File: src/rtl/audio_pkg.sv
// Shared audio-path defaults used by the clock divider and the I2S transmitter.
package audio_pkg;
  localparam int AUD_DATA_W        = 24;
  localparam int AUD_SLOT_W        = 32;
  localparam int AUD_MCLK_PER_SCLK = 4;
endpackage

File: src/rtl/i2s_clk_gen.sv
// I2S timing: MCLK edge detect, SCLK divider and slot bit counter driving SCLK/LRCK.
// Exports the pre-advance bit count plus SCLK-fall and frame-start strobes (both one clk wide).
module i2s_clk_gen
  import audio_pkg::*;
#(
  parameter int SLOT_W        = AUD_SLOT_W,
  parameter int MCLK_PER_SCLK = AUD_MCLK_PER_SCLK,
  localparam int DIV_W        = $clog2(MCLK_PER_SCLK),
  localparam int CNT_W        = $clog2(2 * SLOT_W)
) (
  input  logic             clk,
  input  logic             rst,
  input  logic             mclk,
  output logic             sclk,
  output logic             lrck,
  output logic [CNT_W-1:0] bit_cnt,
  output logic             sclk_fall,
  output logic             frame_start
);

  localparam logic [DIV_W-1:0] DIV_LAST = DIV_W'(MCLK_PER_SCLK - 1);
  localparam logic [DIV_W-1:0] DIV_HALF = DIV_W'(MCLK_PER_SCLK / 2);
  localparam logic [CNT_W-1:0] CNT_LAST = CNT_W'(2 * SLOT_W - 1);
  localparam logic [CNT_W-1:0] SLOT_LEN = CNT_W'(SLOT_W);

  logic             r_mclk_q;
  logic             r_sclk;
  logic             r_lrck;
  logic [DIV_W-1:0] r_div;
  logic [CNT_W-1:0] r_bit_cnt;
  logic             w_mclk_rise;
  logic [DIV_W-1:0] w_div_nxt;
  logic [CNT_W-1:0] w_cnt_nxt;

  assign w_mclk_rise = mclk & ~r_mclk_q;
  assign w_div_nxt   = (r_div == DIV_LAST) ? '0 : r_div + 1'b1;
  assign w_cnt_nxt   = (r_bit_cnt == CNT_LAST) ? '0 : r_bit_cnt + 1'b1;
  assign sclk_fall   = w_mclk_rise & (r_div == DIV_LAST);
  assign frame_start = sclk_fall & (r_bit_cnt == CNT_LAST);

  assign sclk    = r_sclk;
  assign lrck    = r_lrck;
  assign bit_cnt = r_bit_cnt;

  always_ff @(posedge clk) begin
    r_mclk_q <= mclk;
  end

  // SCLK and LRCK are registered from the post-advance counts so they move on the same clk.
  always_ff @(posedge clk) begin
    if (rst) begin
      r_div     <= '0;
      r_sclk    <= 1'b0;
      r_bit_cnt <= '0;
      r_lrck    <= 1'b0;
    end else if (w_mclk_rise) begin
      r_div  <= w_div_nxt;
      r_sclk <= (w_div_nxt >= DIV_HALF);
      if (sclk_fall) begin
        r_bit_cnt <= w_cnt_nxt;
        r_lrck    <= (w_cnt_nxt >= SLOT_LEN);
      end
    end
  end

endmodule

File: src/rtl/i2s_tx.sv
// I2S transmitter: one-pair holding register behind valid/ready, MSB-first serialiser, underrun flag.
// Outputs registered; s_ready is low while a pair is held and reopens 1 clk after the frame-start load.
module i2s_tx
  import audio_pkg::*;
#(
  parameter int DATA_W        = AUD_DATA_W,
  parameter int SLOT_W        = AUD_SLOT_W,
  parameter int MCLK_PER_SCLK = AUD_MCLK_PER_SCLK
) (
  input  logic              clk,
  input  logic              rst,
  input  logic              mclk,
  input  logic              s_valid,
  output logic              s_ready,
  input  logic [DATA_W-1:0] s_left,
  input  logic [DATA_W-1:0] s_right,
  output logic              sclk,
  output logic              lrck,
  output logic              sdata,
  output logic              underrun
);

  localparam int CNT_W = $clog2(2 * SLOT_W);
  localparam logic [CNT_W-1:0] CNT_LAST = CNT_W'(2 * SLOT_W - 1);
  localparam logic [CNT_W-1:0] SLOT_LEN = CNT_W'(SLOT_W);
  localparam logic [CNT_W-1:0] DATA_LEN = CNT_W'(DATA_W);

  logic [CNT_W-1:0]  w_bit_cnt;
  logic [CNT_W-1:0]  w_cnt_nxt;
  logic [CNT_W-1:0]  w_k;
  logic              w_sclk_fall;
  logic              w_frame_start;
  logic              r_full;
  logic [DATA_W-1:0] r_hold_l;
  logic [DATA_W-1:0] r_hold_r;
  logic [DATA_W-1:0] r_shift;
  logic [DATA_W-1:0] r_right;
  logic              r_sdata;
  logic              r_underrun;

  i2s_clk_gen #(
    .SLOT_W        (SLOT_W),
    .MCLK_PER_SCLK (MCLK_PER_SCLK)
  ) u_clk_gen (
    .clk         (clk),
    .rst         (rst),
    .mclk        (mclk),
    .sclk        (sclk),
    .lrck        (lrck),
    .bit_cnt     (w_bit_cnt),
    .sclk_fall   (w_sclk_fall),
    .frame_start (w_frame_start)
  );

  // Slot position of the bit about to be driven at this SCLK fall.
  assign w_cnt_nxt = (w_bit_cnt == CNT_LAST) ? '0 : w_bit_cnt + 1'b1;
  assign w_k       = (w_cnt_nxt >= SLOT_LEN) ? w_cnt_nxt - SLOT_LEN : w_cnt_nxt;

  assign s_ready  = ~r_full;
  assign sdata    = r_sdata;
  assign underrun = r_underrun;

  // No bypass: a push on the frame-start clk lands here, the load sees the register empty.
  always_ff @(posedge clk) begin
    if (rst) begin
      r_full   <= 1'b0;
      r_hold_l <= '0;
      r_hold_r <= '0;
    end else if (s_valid && !r_full) begin
      r_full   <= 1'b1;
      r_hold_l <= s_left;
      r_hold_r <= s_right;
    end else if (w_frame_start) begin
      r_full <= 1'b0;
    end
  end

  always_ff @(posedge clk) begin
    if (rst) begin
      r_shift    <= '0;
      r_right    <= '0;
      r_sdata    <= 1'b0;
      r_underrun <= 1'b0;
    end else begin
      r_underrun <= w_frame_start & ~r_full;
      if (w_frame_start) begin
        r_shift <= r_full ? r_hold_l : '0;
        r_right <= r_full ? r_hold_r : '0;
        r_sdata <= 1'b0;
      end else if (w_sclk_fall) begin
        if (w_k == '0) begin
          r_shift <= r_right;
          r_sdata <= 1'b0;
        end else if (w_k <= DATA_LEN) begin
          r_sdata <= r_shift[DATA_W-1];
          r_shift <= {r_shift[DATA_W-2:0], 1'b0};
        end else begin
          r_sdata <= 1'b0;
        end
      end
    end
  end

endmodule
File: config.mk
export PLATFORM = ihp-sg13g2
export DESIGN_NAME = i2s_tx
export DESIGN_NICKNAME = d
export VERILOG_FILES = /design/src/rtl/audio_pkg.sv /design/src/rtl/i2s_clk_gen.sv /design/src/rtl/i2s_tx.sv
export SDC_FILE = /design/constraint.sdc
export NUM_CORES = 1
export LEC_CHECK = 0
export BUFFER_PORTS_ARGS = -buffer_cell sg13g2_buf_2
export CORE_MARGIN = 20
export CORE_UTILIZATION = 35
export CTS_BUF_LIST = sg13g2_buf_16
export CTS_CLUSTER_SIZE = 7
export DETAILED_ROUTE_END_ITERATION = 10
export PLACE_DENSITY = 0.62
export SYNTH_ARGS = -nofsm -noshare
export SYNTH_HDL_FRONTEND = slang
export SYNTH_SLANG_ARGS = --single-unit
export TNS_END_PERCENT = 30
File: constraint.sdc
create_clock -name clk -period 2.1 [get_ports clk]
set_input_delay 0.315 -clock clk [delete_from_list [all_inputs] [get_ports clk]]
set_output_delay 0.315 -clock clk [all_outputs]
set_load 0.01 [all_outputs]
# Yosys cells after proc, flatten, opt, wreduce, memory -nomap -nowiden

Index checks and enable logic that the tools add are counted.

Bits in registers: 110
Input port bits: 52
Output and inout port bits: 5
Logic and storage cells: 48

$add $sub $neg: 3
Magnitude comparators: 3
Eq/ne operators: 2
Muxes and demuxes: 13
Bitwise gates (word level): 6
Reduce and logical (&&, ||, !) cells: 9

Operators with widths:

| cell                                                                  | count |
|---|---|
| 24-bit 2-to-1 mux                                                     | 6 |
| 6-bit 2-to-1 mux                                                      | 2 |
| 6-bit by 1-bit adder with 6-bit output, second input constant         | 1 |
| 6-bit == test, second input constant                                  | 1 |
| 6-bit >= comparator, second input constant                            | 1 |
| 6-bit by 5-bit <= comparator with 1-bit output, second input constant | 1 |
| 6-bit logical NOT                                                     | 1 |
| 6-bit subtractor, second input constant                               | 1 |
| 1-bit AND                                                             | 4 |
| 1-bit 2-to-1 mux                                                      | 4 |
| 2-bit AND reduction                                                   | 2 |
| 2-bit nonzero test                                                    | 2 |
| 3-bit nonzero test                                                    | 1 |
| 2-bit by 1-bit adder with 2-bit output, second input constant         | 1 |
| 2-bit == test, second input constant                                  | 1 |
| 2-bit >= comparator, second input constant                            | 1 |
| 2-bit 2-to-1 mux                                                      | 1 |
| 1-bit inverter                                                        | 2 |
| 2-bit OR reduction                                                    | 1 |
| 1-bit logical AND                                                     | 1 |
| 1-bit logical NOT                                                     | 1 |

# Depth between registers and ports, before layout

Gate-level depths: netlist of run 1.

Depth after elaboration: 9
Gate-level depth with buffers: 9
Depth with buffers taken out: 5

# Cells and area by module

A second synthesis of run 1 with hierarchy kept.

Cell total of the unflattened synthesis: 539
Area, all modules: 9123.7 um^2

By module, submodules not included:

| module      | times used | cells each | area an instance (um^2) | sequential area each (um^2) |
|---|---|---|---|---|
| i2s_tx      | 1          | 498        | 8343.6                  | 4849.9 |
| i2s_clk_gen | 1          | 41         | 780.2                   | 440.9 |

# Worst setup path after synthesis of run 1

No wires, ideal clock.

Path type: input-to-reg
Start: input port mclk
End: register r_shift[11]
Library setup time: 0.125 ns
Arrival: 1.060 ns
Data required time: 1.975 ns
Slack: 0.915 ns
Cell stages on the path: 8
Buffers on the path: 3
Cell sequence: nand3b_1 > buf_4 > nor2_2 > nor2_2 > buf_8 > buf_8 > a221oi_1 > a21oi_1

Longest elaborated chain between the ends: 5
Elaborated cells on any way between the ends: 7
Those cells by class: mux (1); bitwise (3); reduce/logical (3)

RTL lines:

| what                                                                      | line              | source |
|---|---|---|
| from (decl)                                                               | i2s_tx.sv:12      | `input logic mclk,` |
| 1-bit AND (*)                                                             | i2s_clk_gen.sv:35 | `assign w_mclk_rise = mclk & ~r_mclk_q;` |
| 1-bit AND (*)                                                             | i2s_clk_gen.sv:38 | `assign sclk_fall = w_mclk_rise & (r_div == DIV_LAST);` |
| 1-bit AND                                                                 | i2s_clk_gen.sv:39 | `assign frame_start = sclk_fall & (r_bit_cnt == CNT_LAST);` |
| 3-bit nonzero test (no line) / 2-bit nonzero test (equally long branches) | --                |  |
| 2-bit AND reduction (no line)                                             | --                |  |
| to (signal assigned)                                                      | i2s_tx.sv:87      | `r_shift <= r_full ? r_hold_l : '0;` |
| to (signal assigned)                                                      | i2s_tx.sv:92      | `r_shift <= r_right;` |
| to (signal assigned)                                                      | i2s_tx.sv:96      | `r_shift <= {r_shift[DATA_W-2:0], 1'b0};` |
| to (decl)                                                                 | i2s_tx.sv:36      | `logic [DATA_W-1:0] r_shift;` |

Every way passes the cells marked *; elsewhere a longest branch is shown, timed or not.
A chain may end at the register's enable or synchronous reset.

# Worst setup path after layout of run 1

Start: register u_clk_gen.r_div[0]
End: register r_shift[8]

Longest elaborated chain between the ends: 5
Elaborated cells on any way between the ends: 7
Those cells by class: eq/ne (1); mux (1); bitwise (2); reduce/logical (3)

RTL lines:

| what                                                                      | line              | source |
|---|---|---|
| from (decl)                                                               | i2s_clk_gen.sv:29 | `logic [DIV_W-1:0] r_div;` |
| from (signal assigned)                                                    | i2s_clk_gen.sv:57 | `r_div <= w_div_nxt;` |
| 2-bit == test (*)                                                         | i2s_clk_gen.sv:38 |  |
| 1-bit AND (*)                                                             | i2s_clk_gen.sv:38 |  |
| 1-bit AND                                                                 | i2s_clk_gen.sv:39 |  |
| 3-bit nonzero test (no line) / 2-bit nonzero test (equally long branches) | --                |  |
| 2-bit AND reduction (no line)                                             | --                |  |

Marked as above.

==> results of run 1 <==
[synth_stat cells (7+ instances only)]
| cell type | n | area (sq um) |
|---|---|---|
| sg13g2_nor2_1 | 11 | 79.8 |
| sg13g2_dfrbpq_1 | 108 | 5290 |
| sg13g2_nand2_1 | 103 | 748 |
| sg13g2_o21ai_1 | 20 | 181 |
| sg13g2_buf_2 | 7 | 63.5 |
| sg13g2_nand3_1 | 19 | 172 |
| sg13g2_and2_1 | 7 | 63.5 |
| sg13g2_buf_4 | 10 | 145 |
| sg13g2_buf_1 | 19 | 138 |
| sg13g2_a221oi_1 | 18 | 261 |
| sg13g2_a21oi_1 | 68 | 617 |
| sg13g2_and3_1 | 16 | 203 |
| sg13g2_a22oi_1 | 24 | 260 |
| sg13g2_inv_1 | 30 | 163 |
| sg13g2_buf_8 | 8 | 189 |
[cells by family after synthesis]
logic type                count (synthesis)  share of synthesized area
AOI/OAI and AO/OA                       132                      0.149
and+or+nand+nor                         179                      0.166
DFF                                     108                      0.584
muxes                                     5                     0.0100
other                                     1                   0.000801
buffers and inverters                    74                     0.0771
xor gates and xnor gates                  8                     0.0128
[final cells by class]
class,instances,share of cell area
Tie cell,108,0.0713
Clock buffer,17,0.0702
Clock inverter,4,0.00198
Multi-Input combinational cell,324,0.279
Sequential cell,108,0.482
Timing Repair Buffer,109,0.0814
Inverter,30,0.0149
[power breakdown]
group	internal (mW)	total, mW	switching [mW]
Sequential	2.87	2.89	0.0247
Combinational	0.0657	0.183	0.118
Clock	1.17	1.75	0.581
Total	4.10	4.83	0.723
[critical path: cells and delay by family (launching register included)]
kind / cells / cell delay [ns]
simple gates: 2 / 0.51
buf+inv: 2 / 0.40
compound gates: 3 / 0.28
flops: 1 / 0.19
[routing by layer]
metal / part of all wire / routed length [microns] / vias up / track usage
Metal5: 0.0014 / 24 / - / 0
Metal4: 0.010 / 170 / 2 / 0.000554
Metal3: 0.45 / 7500 / 37 / 0.0972
Metal2: 0.54 / 9150 / 1662 / 0.141
Metal1: - / - / 2094 / -
[path summary, 6_finish.rpt]
| kind | start | endpoint | cells after the start |
|---|---|---|---|
| min reg2reg | r_hold_l[16] | r_hold_l[16] | 2 |
| max reg2reg | u_clk_gen.r_div[0] | r_shift[8] | 7 |
| min | mclk | u_clk_gen.r_mclk_q | 1 |
| max | u_clk_gen.r_div[0] | r_shift[8] | 7 |
[flip-flops by register name, indices dropped and copies added (netlist names)]
register            flops
underrun                1
u_clk_gen.r_div         2
r_right                24
u_clk_gen.bit_cnt       6
u_clk_gen.r_mclk_q      1
r_hold_r               24
r_hold_l               24
r_shift                24
sdata                   1
r_full                  1
==> results.md, run 1 <==
• 0 — diode insertion count for antenna repair
• 2 — number of buffers on the longest clock path
• 201 microns — width of the chip
• input port to flop — kind of path behind the tightest hold check
• 0.296 ns — Least-Margin Pin Slew
• 0.586 ns — Worst Setup Slack, final
• 0 — # hold bufs at CTS
• 1.51 ns — time the worst path needs with I/O delays and setup
• 3,795 — number of vias in the routed layout
• 0.27 ns — CP max stage delay
• max-fanout violations — violations in the final reports
• 0.59 ns — Worst R2R Setup Slack
• 750 — number of nets in the finished design
• 17 — largest net degree at the start of global routing
• 507 — Synth Instances
• 1 — total number of yosys warnings
• 660 MHz — top achievable clock speed
• 913 nW — static leakage
• 0 — total number of tap cells
• 0.440 ns — setup slack at placement
• flop — sort of element at the end of the critical path
• finished with violations — result of the run
• 0.721 — Tcrit/Tclk final
• flop — critical path startpoint category
• sg13g2_dfrbpq_1 — top_reg_cell synth
• 4 — H-tree depth reported by CTS
• 0.0102 V — worst vdd ir
• 0.882 — headroom to the max-slew limit
• 0.00529 sq mm — area taken by flip-flops and latches
• 0.365 — Starting Density
• 439 mW/mm^2 — power density cells
• 57 — top-level port count
• 0.00306 sq mm — area taken by multi-input logic gates
• 0.03 ns — clock transition at the register clock pins on the worst setup and hold paths after CTS
• 108 — clock sinks
• 0 — antenna violations before repair
• 1 — pins over their fanout limit
• 201 microns — Die Span Y
• flop to flop — critical path class
• 17 — TritonCTS Buffers
• 0.00611 ns — final clock skew
• 17.9 sq um — average instance area after synthesis
• 0.584 — sequential fraction of the synthesis area
• 108 — Synth Register Bits
• 21.3% — P&R area growth vs syn
• 0.0102 sq mm — placed instance area
• 0 — cells resized by post-CTS repair
• 56 — Port Buffer Count
• 0.196 ns — post-route worst hold slack
• 24.1 microns — WL/cell
• 4.83 mW — total chip power
• 0.0586 — global-route usage over all layers
• 700 — Layout Cells excl Fill
• 0.496 — final estimated routing congestion in global placement
• 0.22 ns — latest clock arrival within the worst-skew pair
• 0 — max-cap check violation count
• 0 — antenna-violating nets left
• done — clock tree from TritonCTS
• sg13g2_nand3b_1 — Slowest cell on crit path
• 0.0110 sq mm — summed area of non-filler cells in the final layout
• 2.19 ns — required time of the critical path
• 41 — num rows
• 129 — initial drt markers
• 0 — postcts setup bufs
• 8 — crit path max fanout
• 0.00906 sq mm — mapped cell area
• 13,400 microns — DPL Wire Length
• 0 — max-slew violations
• 4,138 — vias in the first global route
• no — setup repair after global routing missed its margin
• 1.60 ns — data arrival time at the worst-slack endpoint
• sg13g2_buf_16 — clock tree root buffer cell
• 16,800 microns — Total Routed Length
• nand3b_1, or2_1, a21oi_1, buf_1, buf_1, o21ai_1, a21oi_1 — ordered list of cells on the worst path
• 1,507 — fillers
• 0 — Remaining Overflow, GRT
• sg13g2_dfrbpq_1 (108), sg13g2_tiehi (108), sg13g2_nand2_1 (103) — most frequent cells in the layout
• 0.0248 sq mm — core footprint
• 31 — count of unique library cells instantiated by Yosys
• 679 — placed cell count
• 0 ns — final-layout setup total negative slack
• 5.42 — via density per instance
• 26,700 microns — wire length of the first global-routing pass
• 0.442 — fraction of the core area covered by cells at the end of the flow
• 0 — number of remaining DRC errors
• 0 — final-report setup violation count
• 0 — number of hold violations in the final report
• 0.114 — fraction of final layout cells with drive strength greater than 1
• 0.0404 sq mm — Die Area
• 4 — first-pass detailed-route iteration total
Power figures use the tool's default switching activity.
==> run 2: changes to the inputs <==
--- a/config.mk
+++ b/config.mk
@@ -11,7 +11,7 @@
 export CTS_BUF_LIST = sg13g2_buf_16
 export CTS_CLUSTER_SIZE = 7
 export DETAILED_ROUTE_END_ITERATION = 10
-export PLACE_DENSITY = 0.62
+export PLACE_DENSITY = 0.64
 export SYNTH_ARGS = -nofsm -noshare
 export SYNTH_HDL_FRONTEND = slang
 export SYNTH_SLANG_ARGS = --single-unit
==> constraint.sdc (replaced) <==
create_clock -name clk -period 1.2 [get_ports clk]
set_input_delay 0.18 -clock clk [delete_from_list [all_inputs] [get_ports clk]]
set_output_delay 0.18 -clock clk [all_outputs]
set_load 0.01 [all_outputs]
==> run 2 against run 1 <==
Net effect: the flow still finishes with violations (max-fanout violations); clock skew rose by 0.0037 ns; total power grew 75%; via count increased by 4.7%; critical path depth down 1; maximum frequency rose by 32%; cell count up 4.4%; flip-flop and latch count did not move; sequential power increased by 75%; setup slack got worse by 0.53 ns; core utilization increased by 2.1 points; count of clock-buffer cells in the layout unchanged; global-route usage rose by 0.20 points; largest power group unchanged.
==> results.md, run 2 (same netlist as run 1, synthesis figures left out) <==
• finished with violations — result of the run
• 0 — number of remaining DRC errors, unchanged
• 0.22 ns — latest clock arrival within the worst-skew pair, about the same
• 0 — diode insertion count for antenna repair, unchanged
• 27,600 microns — wire length of the first global-routing pass, +3.3%
• 0.907 — headroom to the max-slew limit, +0.0253
• 108 — clock sinks, unchanged
• 27.0% — P&R area growth vs syn
• 0 — antenna violations before repair, unchanged
• 0.00986 ns — final clock skew, +0.00374 ns
• 137 — initial drt markers, +6.2%
• 201 microns — Die Span Y, unchanged
• 17,300 microns — Total Routed Length, +2.6%
• sg13g2_tiehi — leading cell type in the layout, fill and taps excluded
• 17 — largest net degree at the start of global routing, unchanged
• -0.0380 ns — setup slack at placement, -0.478 ns
• flop to flop — critical path class
• 2 — number of buffers on the longest clock path, unchanged
• 1 — number of buffers and inverters on the critical path, -1
• 0.0115 sq mm — summed area of non-filler cells in the final layout, +4.7%
• simple AND/OR/NAND/NOR gates — critical path's top delay family
• max-fanout violations — violations in the final reports
• 0.0111 V — worst vdd ir, +9.0%
• 4 — H-tree depth reported by CTS, unchanged
• 1.28 ns — required time of the critical path, -0.91 ns
• input port to flop — kind of path behind the tightest hold check
• 5.44 — via density per instance, +0.25%
• 17 — TritonCTS Buffers, unchanged
• 3,973 — number of vias in the routed layout, +4.7%
• sg13g2_tiehi (108), sg13g2_dfrbpq_1 (106), sg13g2_nand2_1 (103) — most frequent cells in the layout
• 0.0528 ns — Worst Setup Slack, final, -0.533 ns
• 781 — number of nets in the finished design, +4.1%
• 0 — Remaining Overflow, GRT, unchanged
• yes — setup repair after global routing missed its margin
• flop — sort of element at the end of the critical path
• sg13g2_or2_2 — Slowest cell on crit path
• 0.149 — GR Metal2 Demand/Resource, +0.00742
• 0.501 — final estimated routing congestion in global placement, +0.99%
• 0.233 ns — Least-Margin Pin Slew, -0.0634 ns
• 0.0106 sq mm — placed instance area, +3.6%
• 899 nW — static leakage, -1.5%
• 0 — total number of tap cells, unchanged
• 0 — # hold bufs at CTS, unchanged
• 872 MHz — top achievable clock speed, +32%
• 4,312 — vias in the first global route, +4.2%
• 0 — antenna-violating nets left, unchanged
• sg13g2_buf_16 — clock tree root buffer cell
• 0.0248 sq mm — core footprint, unchanged
• 0.956 — Tcrit/Tclk final, +0.235
• 0.0404 sq mm — Die Area, unchanged
• 1 — pins over their fanout limit, unchanged
• 13,800 microns — DPL Wire Length, +3.4%
• 0 — final-report setup violation count, unchanged
• 41 — num rows, unchanged
• 0.0687 ns — post-route worst hold slack, -0.127 ns
• done — clock tree from TritonCTS
• 0 — number of hold violations in the final report, unchanged
• 735 mW/mm^2 — power density cells, +67%
• 0 — max-cap check violation count, unchanged
• 0.20 ns — CP max stage delay, -0.07 ns
• 0.365 — Starting Density, unchanged
• 0.03 ns — clock transition at the register clock pins on the worst setup and hold paths after CTS, about the same
• 0.0607 — global-route usage over all layers, +0.00205
• 0.0988 — global-route track usage on Metal3, +0.00165
• 4 — first-pass detailed-route iteration total, unchanged
• 0.000332 — Metal4 global-route usage, -0.000222
• 8 — crit path max fanout, unchanged
• Metal2 — busiest layer in global routing
• 201 microns — width of the chip, unchanged
• 1.15 ns — time the worst path needs with I/O delays and setup, -0.367 ns
• 0.161 — fraction of final layout cells with drive strength greater than 1, +0.0471
• flop — critical path startpoint category
• 0 — max-slew violations, unchanged
• 1.23 ns — data arrival time at the worst-slack endpoint, -0.37 ns
• 23.7 microns — WL/cell, -1.7%
• nand3_1, or2_2, nor2_2, buf_4, a221oi_1, a21oi_1 — ordered list of cells on the worst path
• 56 — Port Buffer Count, unchanged
• 57 — top-level port count, unchanged
[run 2: layer usage]
layer / vias up / routed length, microns
Metal2: 1739 / 9310
Metal5: - / 1
Metal4: 2 / 290
Metal3: 68 / 7690
Metal1: 2164 / -
[run 2: metrics by stage]
step	TNS (ns)	cells	power, mW	utilization
6_report	0	731	8.45	0.463
5_1_grt	-0.119	731	8.68	0.463
4_1_cts	0	721	8.50	0.458
3_5_place_dp	-0.154	699	5.43	0.425
3_3_place_gp	-0.000606	699	5.42	0.425
2_1_floorplan	0	614	5.28	-
[run 2: worst paths after layout]
check / startpoint / end / slack [ns] / cells past startpoint
setup / recovery: u_clk_gen.bit_cnt[2] / r_shift[14] / 0.05 / 6
hold / removal: mclk / u_clk_gen.r_mclk_q / 0.07 / 1
setup reg to reg: u_clk_gen.bit_cnt[2] / r_shift[14] / 0.05 / 6
hold reg to reg: r_hold_l[13] / r_hold_l[13] / 0.30 / 2
[run 2: layout make-up]
| class | count | area, sq um |
|---|---|---|
| multi-input cells | 324 | 3080 |
| clock inverters | 4 | 21.8 |
| repair buffers | 140 | 1390 |
| tie cells | 108 | 784 |
| clock buffers | 17 | 771 |
| flip-flops and latches | 108 | 5290 |
| inverters | 30 | 163 |
| fillers | 1463 | 13300 |
[run 2: what timing repair did]
action / CTS / global route
setup buffers: 1 / 10
endpoints found under the setup margin: 1 / 46
resized for setup: 1 / 15
pin swaps: 1 / 8
[run 2: worst reg2reg max path: stages (launching register included)]
cell and delay [ns]:
sg13g2_dfrbpq_2 0.19, sg13g2_nand3_1 0.14, sg13g2_or2_2 0.20, sg13g2_nor2_2 0.13, sg13g2_buf_4 0.15, sg13g2_a221oi_1 0.08
sg13g2_a21oi_1 0.11
[run 2: power by group]
group,internal [mW],switching [mW]
logic,0.130,0.209
registers,5.01,0.0438
clock network,2.05,1.00
total,7.20,1.25
==> run 3: changes to the inputs <==
--- a/config.mk
+++ b/config.mk
@@ -6,12 +6,14 @@
 export NUM_CORES = 1
 export LEC_CHECK = 0
 export BUFFER_PORTS_ARGS = -buffer_cell sg13g2_buf_2
+export CELL_PAD_IN_SITES_DETAIL_PLACEMENT = 2
+export CELL_PAD_IN_SITES_GLOBAL_PLACEMENT = 2
 export CORE_MARGIN = 20
 export CORE_UTILIZATION = 35
 export CTS_BUF_LIST = sg13g2_buf_16
-export CTS_CLUSTER_SIZE = 7
+export CTS_CLUSTER_SIZE = 4
 export DETAILED_ROUTE_END_ITERATION = 10
-export PLACE_DENSITY = 0.64
+export PLACE_DENSITY = 0.85
 export SYNTH_ARGS = -nofsm -noshare
 export SYNTH_HDL_FRONTEND = slang
 export SYNTH_SLANG_ARGS = --single-unit
==> run 3 against run 2 <==
Net effect: flip-flop and latch count is the same; sequential power is essentially flat; largest cell class unchanged; routed wire length grew 47%; highest routed layer is now Metal4; the flow finishes with violations (max-fanout violations, negative setup slack); first-iteration DRC count grew 81%; setup slack lost 0.21 ns; largest power group unchanged.
==> results.md, run 3 (same netlist as run 1, synthesis figures left out) <==
• 0 — total number of tap cells, unchanged
• 17 — TritonCTS Buffers, unchanged
• 0 — number of hold violations in the final report, unchanged
• 0.908 — headroom to the max-slew limit, about the same
• 8 — depth of the most critical reg-to-reg path, +2
• 708 — placed cell count, +1.3%
• 34,900 microns — wire length of the first global-routing pass, +27%
• 0 — max-slew violations, unchanged
• 0.03 ns — clock transition at the register clock pins on the worst setup and hold paths after CTS, about the same
• 0.0248 sq mm — core footprint, unchanged
• sg13g2_tiehi (108), sg13g2_dfrbpq_1 (104), sg13g2_nand2_1 (101) — most frequent cells in the layout
• 0.22 ns — latest clock arrival within the worst-skew pair, about the same
• 0.210 — GR Metal2 Demand/Resource, +0.0613
• u_clk_gen.bit_cnt[2] — startpoint of the most critical register-to-register path
• 726 mW/mm^2 — power density cells, -1.2%
• 56 — Port Buffer Count, unchanged
• 0.0622 ns — post-route worst hold slack, -0.00650 ns
• mclk — startpoint of the worst hold path
• 4,544 — number of vias in the routed layout, +14%
• 4,715 — vias in the first global route, +9.3%
• 1 — pins over their fanout limit, unchanged
• 4 — H-tree depth reported by CTS, unchanged
• u_clk_gen.r_mclk_q — Hold Path End
• 30.8% — P&R area growth vs syn
• 871 nW — static leakage, -3.2%
• 0.0404 sq mm — Die Area, unchanged
• 108 — clock sinks, unchanged
• 1.13 — Tcrit/Tclk final, +0.175
• 201 microns — width of the chip, unchanged
• 0 — antenna violations before repair, unchanged
• 0.0780 — global-route usage over all layers, +0.0174
• 201 microns — Die Span Y, unchanged
• 0.183 — fraction of final layout cells with drive strength greater than 1, +0.0214
• 16,600 microns — DPL Wire Length, +20%
• 737 MHz — top achievable clock speed, -15%
• 41 — num rows, unchanged
• yes — setup repair after global routing missed its margin
• flop — critical path startpoint category
• 0 — antenna-violating nets left, unchanged
• 0.00995 ns — final clock skew, +0.0000910 ns
• 0.517 — final estimated routing congestion in global placement, +3.1%
• 755 — Layout Cells excl Fill, +3.3%
• 0 — max-cap check violation count, unchanged
• -0.149 ns — setup slack at placement, -0.111 ns
• 32 — final-report setup violation count, +32
• input port to flop — kind of path behind the tightest hold check
• 0.112 — global-route track usage on Metal3, +0.0132
• 2 — number of buffers on the longest clock path, unchanged
• 57 — top-level port count, unchanged
• 4 — first-pass detailed-route iteration total, unchanged
• 1.28 ns — required time of the critical path, about the same
• max-fanout violations, negative setup slack — violations in the final reports
• done — clock tree from TritonCTS
• 1 — worst hold path depth, unchanged
• r_right[14] — terminus of the critical flop-to-flop path
• finished with violations — result of the run
• 17 — largest net degree at the start of global routing, unchanged
• 0 — number of remaining DRC errors, unchanged
• 25,500 microns — Total Routed Length, +47%
• -1.67 ns — final-layout setup total negative slack, -1.67 ns
• 248 — initial drt markers, +81%
• 9770 microns — Metal3 wire len, +27%
• 805 — number of nets in the finished design, +3.1%
• -0.16 ns — Worst R2R Setup Slack, -0.21 ns
• 0.0109 V — worst vdd ir, -1.3%
• -0.157 ns — Worst Setup Slack, final, -0.210 ns
• Metal2 — busiest layer in global routing
• 6.02 — via density per instance, +11%
• 1.36 ns — time the worst path needs with I/O delays and setup, +0.210 ns
• sg13g2_tiehi — leading cell type in the layout, fill and taps excluded
• 14,400 microns — routed length on Metal2, +55%
• 0 — Remaining Overflow, GRT, unchanged
• 1260 microns — routed wl Metal4, +330%
• sg13g2_buf_16 — clock tree root buffer cell
• 0.365 — Starting Density, unchanged
• 8 — crit path max fanout, unchanged
• 0.231 ns — Least-Margin Pin Slew, -0.00140 ns
• 1.44 ns — data arrival time at the worst-slack endpoint, +0.21 ns
• 0.00122 — Metal4 global-route usage, +0.000886
• 0 — diode insertion count for antenna repair, unchanged
• flop — sort of element at the end of the critical path
• 33.7 microns — WL/cell, +43%
• flop to flop — critical path class
• 0 — # hold bufs at CTS, unchanged
[run 3: cell count changes in the layout (fill, tap and decap cells not counted), moves of 2 or more]
cell             change
sg13g2_buf_16        +2
sg13g2_dfrbpq_1      -2
sg13g2_buf_8         +3
sg13g2_nor2_2        +2
sg13g2_nand2_2       +2
sg13g2_nand2_1       -2
sg13g2_buf_1        +12
sg13g2_buf_2         +6
sg13g2_dfrbpq_2      +2
sg13g2_nor2_1        -2
[run 3: report_power, final]
part           total (mW)  switching (mW)  internal (mW)
clock                3.13            1.08           2.05
combinational       0.402           0.257          0.145
sequential           5.06          0.0501           5.01
total                8.60            1.38           7.21
[run 3: critical path, cell delays in order, from the launching register on]
cell and delay, ns:
sg13g2_dfrbpq_2 0.20, sg13g2_nand3_1 0.12, sg13g2_buf_2 0.12, sg13g2_nor2_2 0.14, sg13g2_and4_1 0.25, sg13g2_buf_8 0.12
sg13g2_buf_16 0.08, sg13g2_a22oi_1 0.10, sg13g2_inv_1 0.09
[run 3: cell type report]
type | instances | area [sq um]
Sequential cell | 108 | 5300
Timing Repair Buffer | 164 | 1710
Multi-Input combinational cell | 324 | 3100
Clock buffer | 17 | 771
Clock inverter | 4 | 21.8
Fill cell | 1571 | 13000
Tie cell | 108 | 784
Inverter | 30 | 163
[run 3: worst max-delay path by stage]
stage | startpoint | to | slack (ns)
after floorplan | u_clk_gen.bit_cnt[0] | r_shift[12] | 0.12
after global placement | mclk | r_shift[4] | -0.03
after detailed placement | mclk | r_shift[21] | -0.15
after CTS | u_clk_gen.r_mclk_q | r_shift[0] | -0.02
after global routing | u_clk_gen.bit_cnt[1] | r_right[14] | -0.28
final | u_clk_gen.bit_cnt[2] | r_right[14] | -0.16
[run 3: per-layer routing]
metal,share of wire,vias to the layer above
Metal3,0.38,109
Metal2,0.57,2220
Metal4,0.050,0
Metal5,0,-
Metal1,-,2215
[run 3: timing repair]
| item | in CTS | in global routing |
|---|---|---|
| setup buffers | 10 | 18 |
| endpoints found under the setup margin | 52 | 71 |
| cloned | 0 | 0 |
| pin swaps | 13 | 31 |
| gates resized for setup | 14 | 36 |
[run 3: through the flow]
step / utilization / instance area, sq um / power, mW
2_1_floorplan: - / 9840 / 5.28
3_3_place_gp: 0.425 / 10600 / 5.44
3_5_place_dp: 0.425 / 10600 / 5.46
4_1_cts: 0.463 / 11500 / 8.57
5_1_grt: 0.477 / 11800 / 8.83
6_report: 0.477 / 11800 / 8.60
